$ cat src/rtl/sigmoid_lut_arbiter.sv
// ============================================================================
// Module   : sigmoid_lut_arbiter
// Purpose  : Round-robin sharing of one synchronous sigmoid LUT ROM among
//            N_REQ requesters, with index clamping and tagged response return.
// Revision : 1.0
// ============================================================================
`default_nettype none

module sigmoid_lut_arbiter #(
  parameter int N_REQ      = 4,
  parameter int IN_W       = 64,
  parameter int OUT_W      = 64,
  parameter int ROM_DEPTH  = 500,
  parameter int ROM_OFFSET = 250,
  parameter int ROM_LAT    = 1,
  localparam int c_AW      = $clog2(ROM_DEPTH)
) (
  input  logic                    clk,
  input  logic                    rst,
  input  logic [N_REQ-1:0]        i_req_valid,
  input  logic [N_REQ*IN_W-1:0]   i_req_in,
  output logic [N_REQ-1:0]        o_req_ready,
  output logic [c_AW-1:0]         o_rom_addr,
  input  logic [OUT_W-1:0]        i_rom_data,
  output logic [N_REQ-1:0]        o_rsp_valid,
  output logic [OUT_W-1:0]        o_rsp_data,
  output logic                    o_rsp_sat,
  output logic                    o_busy
);

  localparam int c_IDW  = $clog2(N_REQ);
  // One stage aligned with rom_addr plus ROM_LAT stages of ROM read latency
  localparam int c_NSTG = ROM_LAT + 1;
  localparam logic [N_REQ-1:0] c_ONE = {{(N_REQ-1){1'b0}}, 1'b1};

  logic [c_IDW-1:0]   r_rr_ptr;
  logic [c_AW-1:0]    r_rom_addr;
  logic [c_NSTG-1:0]  r_tag_vld;
  logic [c_IDW-1:0]   r_tag_id  [c_NSTG];
  logic [c_NSTG-1:0]  r_tag_sat;
  logic [N_REQ-1:0]   r_rsp_valid;
  logic [OUT_W-1:0]   r_rsp_data;
  logic               r_rsp_sat;

  logic               w_accept;
  logic [c_IDW-1:0]   w_gnt_id;
  logic [N_REQ-1:0]   w_grant;
  logic [IN_W-1:0]    w_sel_in;
  logic signed [IN_W:0] w_sum;
  logic [c_AW-1:0]    w_addr;
  logic               w_sat;

  function automatic logic [c_IDW-1:0] f_wrap(input int v);
    return c_IDW'(v % N_REQ);
  endfunction

  always_comb begin
    w_accept = 1'b0;
    w_gnt_id = '0;
    for (int k = 0; k < N_REQ; k++) begin
      if (!w_accept && i_req_valid[f_wrap(int'(r_rr_ptr) + k)]) begin
        w_accept = 1'b1;
        w_gnt_id = f_wrap(int'(r_rr_ptr) + k);
      end
    end
    w_grant = w_accept ? (c_ONE << w_gnt_id) : '0;
  end

  // Sign-extend by one bit so adding the offset can never wrap
  always_comb begin
    w_sel_in = i_req_in[w_gnt_id*IN_W +: IN_W];
    w_sum    = $signed({w_sel_in[IN_W-1], w_sel_in}) + $signed((IN_W+1)'(ROM_OFFSET));
    if (w_sum < 0) begin
      w_addr = '0;
      w_sat  = 1'b1;
    end else if (w_sum > $signed((IN_W+1)'(ROM_DEPTH-1))) begin
      w_addr = c_AW'(ROM_DEPTH-1);
      w_sat  = 1'b1;
    end else begin
      w_addr = w_sum[c_AW-1:0];
      w_sat  = 1'b0;
    end
  end

  always_ff @(posedge clk or posedge rst) begin
    if (rst) begin
      r_rr_ptr    <= '0;
      r_rom_addr  <= '0;
      r_tag_vld   <= '0;
      r_tag_sat   <= '0;
      for (int s = 0; s < c_NSTG; s++) r_tag_id[s] <= '0;
      r_rsp_valid <= '0;
      r_rsp_data  <= '0;
      r_rsp_sat   <= 1'b0;
    end else begin
      if (w_accept) begin
        r_rr_ptr   <= f_wrap(int'(w_gnt_id) + 1);
        r_rom_addr <= w_addr;
      end
      r_tag_vld[0] <= w_accept;
      r_tag_id[0]  <= w_gnt_id;
      r_tag_sat[0] <= w_sat;
      for (int s = 1; s < c_NSTG; s++) begin
        r_tag_vld[s] <= r_tag_vld[s-1];
        r_tag_id[s]  <= r_tag_id[s-1];
        r_tag_sat[s] <= r_tag_sat[s-1];
      end
      if (r_tag_vld[c_NSTG-1]) begin
        r_rsp_valid <= c_ONE << r_tag_id[c_NSTG-1];
        r_rsp_data  <= i_rom_data;
        r_rsp_sat   <= r_tag_sat[c_NSTG-1];
      end else begin
        r_rsp_valid <= '0;
      end
    end
  end

  assign o_req_ready = w_grant;
  assign o_rom_addr  = r_rom_addr;
  assign o_rsp_valid = r_rsp_valid;
  assign o_rsp_data  = r_rsp_data;
  assign o_rsp_sat   = r_rsp_sat;
  assign o_busy      = (|r_tag_vld) | (|r_rsp_valid);

endmodule

`default_nettype wire

$ cat config.mk
export PLATFORM = ihp-sg13g2
export DESIGN_NAME = sigmoid_lut_arbiter
export DESIGN_NICKNAME = d
export VERILOG_FILES = /design/src/rtl/sigmoid_lut_arbiter.sv
export SDC_FILE = /design/constraint.sdc
export NUM_CORES = 1
export LEC_CHECK = 0
export BUFFER_PORTS_ARGS = -buffer_cell sg13g2_buf_2
export CORE_MARGIN = 25
export CORE_UTILIZATION = 46
export CTS_CLUSTER_SIZE = 5
export DETAILED_ROUTE_END_ITERATION = 6
export PLACE_DENSITY = 0.89
export SYNTH_ARGS = -nofsm -noshare
export SYNTH_HDL_FRONTEND = slang
export SYNTH_SLANG_ARGS = --single-unit
$ cat constraint.sdc
create_clock -name clk -period 3.3 [get_ports clk]
set_input_delay 0.66 -clock clk [delete_from_list [all_inputs] [get_ports clk]]
set_output_delay 0.66 -clock clk [all_outputs]
set_load 0.1 [all_outputs]
==> metrics, run 1 <==
run status=finished, violations left; failing checks=fanout limit; Overall Global Routing Usage=11.5%; initial antenna violation count=0; crit path max fanout=8; Starting DRT DRC Count=394; DP Wirelength=32.4 mm; die width=203 um; unrepaired setup endpoints after global routing=no; crit path launch=i_req_valid[2]; Clock Sinks=88; CTS Hold Bufs=0; Net Sw Frac=31.2%; Setup TNS=0 ns; Clock Pin Slew Worst Setup and Hold Paths=0.03 ns; core footprint=0.0230 sq mm; peak supply drop=2.44 mV; die span in y=203 um; Sw Pwr=1490 uW; Metal4 Use GR=0.317%; Final Hold Violating Endpoints=0; Clock Power Share=22.2%; Max Fclk=326 MHz; Synth Net Count=816; Routed Antenna Nets=0; most frequent cell after synthesis=dfrbpq_1; grt Metal3 use=19.9%; GR peak layer=Metal2; Final Cell Area=0.0156 sq mm; Synth Warn #=1; Slew Limit Fails=0; Pwr Density=305 mW/mm^2; DR WL/cell=38.0 um; maxcap violations=0; Remaining DRCs=0; Seq/Total Area, Yosys=40.1%; setup bufs post-CTS=0; Final nets=1293; Combinational Power Share=44.2%; Cell variety after synth=33; share of cells above drive strength 1=46.5%; Num CTS Buffers=17; Worst-Skew Late Latency=0.30 ns; critical setup path kind=input pin to register; FP Rows=40; CTS max path bufs=2; Total Power=4780 uW; Initial Utilization=46.7%; post-synth top area cell=dfrbpq_1; Period minus WS final=3.07 ns; CTS tree=built; Post-Syn Area=0.0107 sq mm; # diodes=0; CTS resizes=0; Die ar.=0.0412 sq mm; GR Metal2 Demand/Resource=26.2%; Vias=6032; worst endpoint required time=3.47 ns; Final setup viols=0; routability-driven placement congestion ratio=0.677; CTS root buf=buf_8; area grow syn2layout=45.5%; share of the synthesized area in the top cell type=40.1%; vias in the first global route=6388; syn_area_per_cell=21.9 sq um; tapcell count=0; Pint=3280 uW; cell count after synthesis=490; Via density=6.20; fin util=68.0%; clock skew=0.0100 ns; RR Startpoint=r_rr_ptr[1]; Static Leakage=0.607 uW; post-route clock period utilization=93.1%; First-pass DRT Iterations=5; hold path startpoint=r_tag_sat[0]; Reg power frac=33.7%; port bufs=408; first-pass GRT wire length=52.2 mm; relative slew slack=81.1%; synth top area cells=dfrbpq_1 (40%), mux4_1 (23%), mux2_1 (12%); total wire length=37.0 mm; Post-DP Area=0.0148 sq mm; Max H-tree Level=4; dominant synthesized flop cell=dfrbpq_1; synthesized flop and latch total=88; CP Launch Type=input pin; Worst EP arrival=3.24 ns; GRT overflow=0; top-level I/O count=409; top cells by count, synth=dfrbpq_1 (88), mux2_1 (72), mux4_1 (64); max-fanout violation count=1; pin count of the biggest net entering global routing=17; CP endpoint kind=register; Hold Path Class=register to register; Worst Tran Pin Value=0.474 ns
[cell usage in the layout (no fill, tap or decap), types with 6 or more instances in the layout]
cell	count
inv_1	20
nor3_1	18
o21ai_1	21
nand3_1	14
nor2_1	18
buf_1	61
nor2b_1	12
or3_1	6
nand2_1	21
xnor2_1	10
nor4_1	19
buf_16	16
and2_1	13
buf_2	415
a21oi_1	15
nand4_1	17
mux4_1	64
buf_8	12
a21o_1	6
dfrbpq_1	88
mux2_1	72
[registers in the layout, indices dropped and copies added, names as in the netlist]
signal and cells:
r_tag_vld 2, r_tag_id 4, o_rsp_valid 4, o_rsp_data 64, o_rsp_sat 1, o_rom_addr 9, r_rr_ptr 2, r_tag_sat 2
[layout make-up]
cell class	count	area (sq um)
fillers	1006	7370
multi-input cells	356	5930
repair buffers	492	4540
flip-flops and latches	88	4310
clock buffers	17	749
inverters	12	65.3
clock inverters	8	43.5
[logic make-up (layout without fill, tap and decap cells)]
logic type	Yosys count	after routing	synth area share [%]
XOR/XNOR	12	12	1.62
AND/OR/NAND/NOR	158	158	14.0
multiplexers	136	136	34.8
buffers and inverters	46	529	4.71
AO/OA/AOI/OAI	50	50	4.73
flip-flops	88	88	40.1
[final timing paths]
path                                  end  slack (ns)  depth (start not counted)
max                         o_rom_addr[7]        0.23                         18
min                          r_tag_sat[1]        0.19                          0
max reg2reg                 o_rom_addr[7]        0.42                         17
min reg2reg                  r_tag_sat[1]        0.19                          0
max in group asynchronous  o_rsp_data[33]        1.95                          5
min in group asynchronous  o_rsp_data[17]        0.68                          2
[power by group through the flow]
stage               clock, uW  sequential [uW]  combinational (uW)
floorplan                   0             1960                1250
global placement            0             1610                2050
detailed placement          0             1620                2090
CTS                      1070             1610                2100
global route             1110             1620                2220
finish                   1060             1610                2110
[layer usage]
layer	share of wire [%]	wire (um)	vias up
Metal4	2.7	1020	4
Metal1	-	-	3004
Metal5	0.19	72	-
Metal3	49	18200	174
Metal2	48	17700	2850
[critical path, stage by stage]
cell	delay, ns
buf_2	0.07
nor2b_1	0.13
a221oi_1	0.09
nor2b_1	0.14
buf_8	0.13
buf_1	0.17
mux4_1	0.17
nand4_1	0.20
nor4_1	0.29
nand3_1	0.14
buf_2	0.12
nor4_1	0.17
mux2_1	0.15
nand4_1	0.12
buf_4	0.12
buf_1	0.08
nor4_1	0.18
a21oi_1	0.10
[per-stage QoR]
stage / std cells / hold WS, ns / setup WS [ns]
floorplan: 490 / 0.184 / 0.213
global placement: 948 / 0.185 / 0.0920
detailed placement: 948 / 0.184 / -0.0468
CTS: 973 / 0.179 / 0.247
global route: 973 / 0.182 / 0.0000540
finish: 973 / 0.186 / 0.228
Power figures use the tool's default switching activity.
==> run 2: changes to the inputs <==
--- a/config.mk
+++ b/config.mk
@@ -11,6 +11,7 @@
 export CTS_CLUSTER_SIZE = 5
 export DETAILED_ROUTE_END_ITERATION = 6
 export PLACE_DENSITY = 0.89
+export RECOVER_POWER = 50
 export SYNTH_ARGS = -nofsm -noshare
 export SYNTH_HDL_FRONTEND = slang
 export SYNTH_SLANG_ARGS = --single-unit
==> metrics, run 2 (same netlist as run 1, synthesis figures left out) <==
critical setup path kind=input pin to register; Worst EP arrival=3.24 ns; pin count of the biggest net entering global routing=17; Finished Layout Cells=973; area grow syn2layout=45.4%; fin util=67.9%; maxcap violations=0; Setup TNS=0 ns; Worst-Skew Late Latency=0.30 ns; setup bufs post-CTS=0; Final Cell Area=0.0156 sq mm; run status=finished, violations left; Final Hold Violating Endpoints=0; initial antenna violation count=0; Clock Pin Slew Worst Setup and Hold Paths=0.03 ns; CTS Hold Bufs=0; CP Launch Type=input pin; Static Leakage=0.607 uW; Final setup viols=0; Overall Global Routing Usage=11.5%; top-level I/O count=409; Initial Utilization=46.7%; die width=203 um; clock skew=0.0100 ns; Num CTS Buffers=17; CP endpoint kind=register; placed instance count=948; CTS max path bufs=2; fill cell count=1009; vias in the first global route=6388; Worst Tran Pin Value=0.474 ns; Max Fclk=326 MHz; Vias=6030; Via density=6.20; CTS resizes=0; share of cells above drive strength 1=45.9%; crit path max fanout=8; core footprint=0.0230 sq mm; Pwr Density=305 mW/mm^2; Max H-tree Level=4; Starting DRT DRC Count=396; Clock Sinks=88; multi-input logic area=0.00593 sq mm; Slew Limit Fails=0; DR WL/cell=38.0 um; port bufs=408; Final nets=1293; commonest non-fill, non-tap cell in the layout=buf_2; register area=0.00431 sq mm; total wire length=37.0 mm; tapcell count=0; worst hold margin=0.186 ns; routability-driven placement congestion ratio=0.677; Hold Path Class=register to register; first-pass GRT wire length=52.2 mm; unrepaired setup endpoints after global routing=no; # diodes=0; max-fanout violation count=1; max FFs per register=64; most frequent cells in the layout=buf_2 (410), dfrbpq_1 (88), mux2_1 (72); GRT overflow=0; DP Wirelength=32.4 mm; Period minus WS final=3.07 ns; peak supply drop=2.43 mV; Post-DP Area=0.0148 sq mm; Remaining DRCs=0; worst endpoint required time=3.47 ns; CTS root buf=buf_8; relative slew slack=81.1%; Routed Antenna Nets=0; failing checks=fanout limit; FP Rows=40; Die ar.=0.0412 sq mm; die span in y=203 um; post-route clock period utilization=93.1%; CTS tree=built; First-pass DRT Iterations=5
-- run 2: cell types whose count changed in the layout (fill, tap and decap cells not counted) --
cell,previous run,this run
buf_1,61,66
buf_2,415,410
-- run 2: metal layers --
metal / track usage [%] / routed length, um / vias to the layer above
Metal1: - / - / 3004
Metal2: 26.2 / 17700 / 2850
Metal3: 19.9 / 18200 / 172
Metal4: 0.317 / 1010 / 4
Metal5: 0 / 72 / -
-- run 2: final timing paths --
check                          startpoint        endpoint  slack (ns)  cells past startpoint
max in group asynchronous             rst  o_rsp_data[33]        1.95                      5
min reg2reg                  r_tag_sat[0]    r_tag_sat[1]        0.19                      0
max                        i_req_valid[2]   o_rom_addr[7]        0.23                     18
min in group asynchronous             rst  o_rsp_data[17]        0.68                      2
max reg2reg                   r_rr_ptr[1]   o_rom_addr[7]        0.42                     17
min                          r_tag_sat[0]    r_tag_sat[1]        0.19                      0
-- run 2: critical path, stage by stage --
cell and delay, ns:
buf_2 0.07, nor2b_1 0.13, a221oi_1 0.09, nor2b_1 0.14, buf_8 0.13, buf_1 0.17
mux4_1 0.17, nand4_1 0.20, nor4_1 0.29, nand3_1 0.14, buf_2 0.12, nor4_1 0.17
mux2_1 0.15, nand4_1 0.12, buf_4 0.12, buf_1 0.08, nor4_1 0.18, a21oi_1 0.10
-- run 2: layout make-up --
| cell class | instances | share of cell area [%] |
|---|---|---|
| Inverter | 12 | 0.418 |
| Multi-Input combinational cell | 356 | 37.9 |
| Clock buffer | 17 | 4.79 |
| Timing Repair Buffer | 492 | 29.0 |
| Clock inverter | 8 | 0.279 |
| Sequential cell | 88 | 27.6 |
-- run 2: through the flow --
step / total power [uW] / worst slack [ns]
floorplan: 3210 / 0.213
global placement: 3670 / 0.0920
detailed placement: 3710 / -0.0468
CTS: 4780 / 0.247
global route: 4940 / 0.0000540
finish: 4770 / 0.228
-- run 2: power breakdown --
part	total (uW)	internal [uW]	switching, uW
registers	1610	1570	42.8
clock network	1060	732	326
logic	2110	984	1120
==> run 3: changes to the inputs <==
--- a/config.mk
+++ b/config.mk
@@ -8,9 +8,10 @@
 export BUFFER_PORTS_ARGS = -buffer_cell sg13g2_buf_2
 export CORE_MARGIN = 25
 export CORE_UTILIZATION = 46
+export CTS_CLUSTER_DIAMETER = 60
 export CTS_CLUSTER_SIZE = 5
 export DETAILED_ROUTE_END_ITERATION = 6
-export PLACE_DENSITY = 0.89
+export PLACE_DENSITY_LB_ADDON = 0.2
 export RECOVER_POWER = 50
 export SYNTH_ARGS = -nofsm -noshare
 export SYNTH_HDL_FRONTEND = slang
==> metrics, run 3 (same netlist as run 1, synthesis figures left out) <==
most frequent cells in the layout=buf_2 (420), dfrbpq_1 (88), buf_1 (79); Final nets=1308; worst endpoint required time=3.47 ns; Hold Path Sink=r_tag_sat[1]; GRT overflow=0; commonest non-fill, non-tap cell in the layout=buf_2; Via density=6.11; Max stage delay on crit path=0.21 ns; core footprint=0.0230 sq mm; Finished Layout Cells=988; CTS tree=built; initial antenna violation count=0; peak supply drop=9.62 mV; FP Rows=40; CP Launch Type=input pin; crit path launch=i_req_valid[2]; failing checks=fanout limit; die span in y=203 um; share of cells above drive strength 1=45.5%; Worst-Skew Late Latency=0.29 ns; port bufs=408; worst reg-to-reg path cell count=17; worst hold margin=0.192 ns; vias in the first global route=6567; Critical Path, Cell by Cell=buf_2 -> mux2_1 -> a221oi_1 -> buf_2 -> buf_8 -> buf_8 -> buf_2 -> mux4_1 -> nand4_1 -> buf_1 -> nor3_2 -> nand3_1 -> nor4_1 -> mux2_1 -> nand4_1 -> buf_1 -> nor4_1 -> a21oi_1; Worst Hold Depth=0; reg2reg setup slack=0.34 ns; Remaining DRCs=0; crit path max fanout=8; total wire length=36.7 mm; area grow syn2layout=45.7%; Post-DP Area=0.0148 sq mm; Final Hold Violating Endpoints=0; max FFs per register=64; Initial Utilization=46.7%; Pwr Density=303 mW/mm^2; top-level I/O count=409; routability-driven placement congestion ratio=0.677; Starting DRT DRC Count=252; Worst Tran Pin Value=0.286 ns; hold path startpoint=r_tag_sat[0]; Static Leakage=0.596 uW; # diodes=0; CP endpoint kind=register; placed instance count=958; Clock Sinks=88; Die ar.=0.0412 sq mm; die width=203 um; maxcap violations=0; CTS root buf=buf_8; tapcell count=0; DP Wirelength=32.4 mm; CTS max path bufs=2; pin count of the biggest net entering global routing=17; run status=finished, violations left; Clock Pin Slew Worst Setup and Hold Paths=0.03 ns; unrepaired setup endpoints after global routing=yes; Slew Limit Fails=0; Final setup viols=0; critical setup path kind=input pin to register; clock skew=0.00355 ns; Final Cell Area=0.0157 sq mm; Routed Antenna Nets=0; CP bufs+invs=7; Vias=6037; Max Fclk=320 MHz; CP delay by family, top=simple AND/OR/NAND/NOR gates; first-pass GRT wire length=52.5 mm; CP most frequent cell=buf_2; Worst EP arrival=3.29 ns; Period minus WS final=3.13 ns; Hold Path Class=register to register; First-pass DRT Iterations=4; Num CTS Buffers=17; post-route clock period utilization=94.7%; relative slew slack=88.6%; reg2reg end=o_rom_addr[5]; Overall Global Routing Usage=11.5%; DR WL/cell=37.1 um; Critical Path Slowest Stage Cell=mux4_1; Setup TNS=0 ns; Max H-tree Level=4; max-fanout violation count=1; RR Startpoint=r_rr_ptr[1]
[run 3: timing repair]
item,CTS,global route
setup endpoints to repair,0,8
resized for setup,0,2
hold buffers,0,0
setup buffers,0,5
[run 3: report_power, final]
| group | internal, uW | switching, uW | total, uW |
|---|---|---|---|
| logic | 976 | 1110 | 2080 |
| registers | 1570 | 44.5 | 1610 |
| clock network | 732 | 327 | 1060 |
| total | 3270 | 1480 | 4750 |
[run 3: worst max path at each step]
stage,endpoint,cells after the start,slack [ns]
floorplan,o_req_ready[0],8,0.21
global placement,o_rom_addr[2],15,-0.11
detailed placement,o_rom_addr[5],15,-0.22
CTS,o_rom_addr[5],15,0.08
global route,o_rom_addr[8],17,-0.003
finish,o_rom_addr[5],18,0.17
[run 3: per-layer routing]
metal / track usage [%] / wire length, um / vias to the layer above
Metal2: 27.5 / 18400 / 2843
Metal1: - / - / 3033
Metal3: 19.0 / 17200 / 161
Metal5: 0 / 0 / -
Metal4: 0.327 / 1070 / 0
[run 3: final cells by class]
type / count / area [sq um]
Timing Repair Buffer: 507 / 4550
Clock inverter: 8 / 43.5
Multi-Input combinational cell: 356 / 5940
Clock buffer: 17 / 749
Fill cell: 1055 / 7340
Inverter: 12 / 65.3
Sequential cell: 88 / 4310
[run 3: stage by stage]
step                      power, uW  util [%]  worst slack (ns)
after detailed placement       3700      64.4            -0.224
after global placement         3660      64.4            -0.109
after CTS                      4760      67.9            0.0781
final                          4750      68.1             0.175
after global routing           4940      68.1          -0.00306
after floorplan                3210         -             0.213
[run 3: worst reg2reg max path: stages, from the launching register on]
cell      delay, ns
dfrbpq_1       0.21
mux2_1         0.18
a221oi_1       0.13
buf_2          0.12
buf_8          0.09
buf_8          0.09
buf_2          0.19
mux4_1         0.22
nand4_1        0.16
buf_1          0.16
nor3_2         0.12
nand3_1        0.18
nor4_1         0.18
mux2_1         0.15
nand4_1        0.16
buf_1          0.18
nor4_1         0.21
a21oi_1        0.10
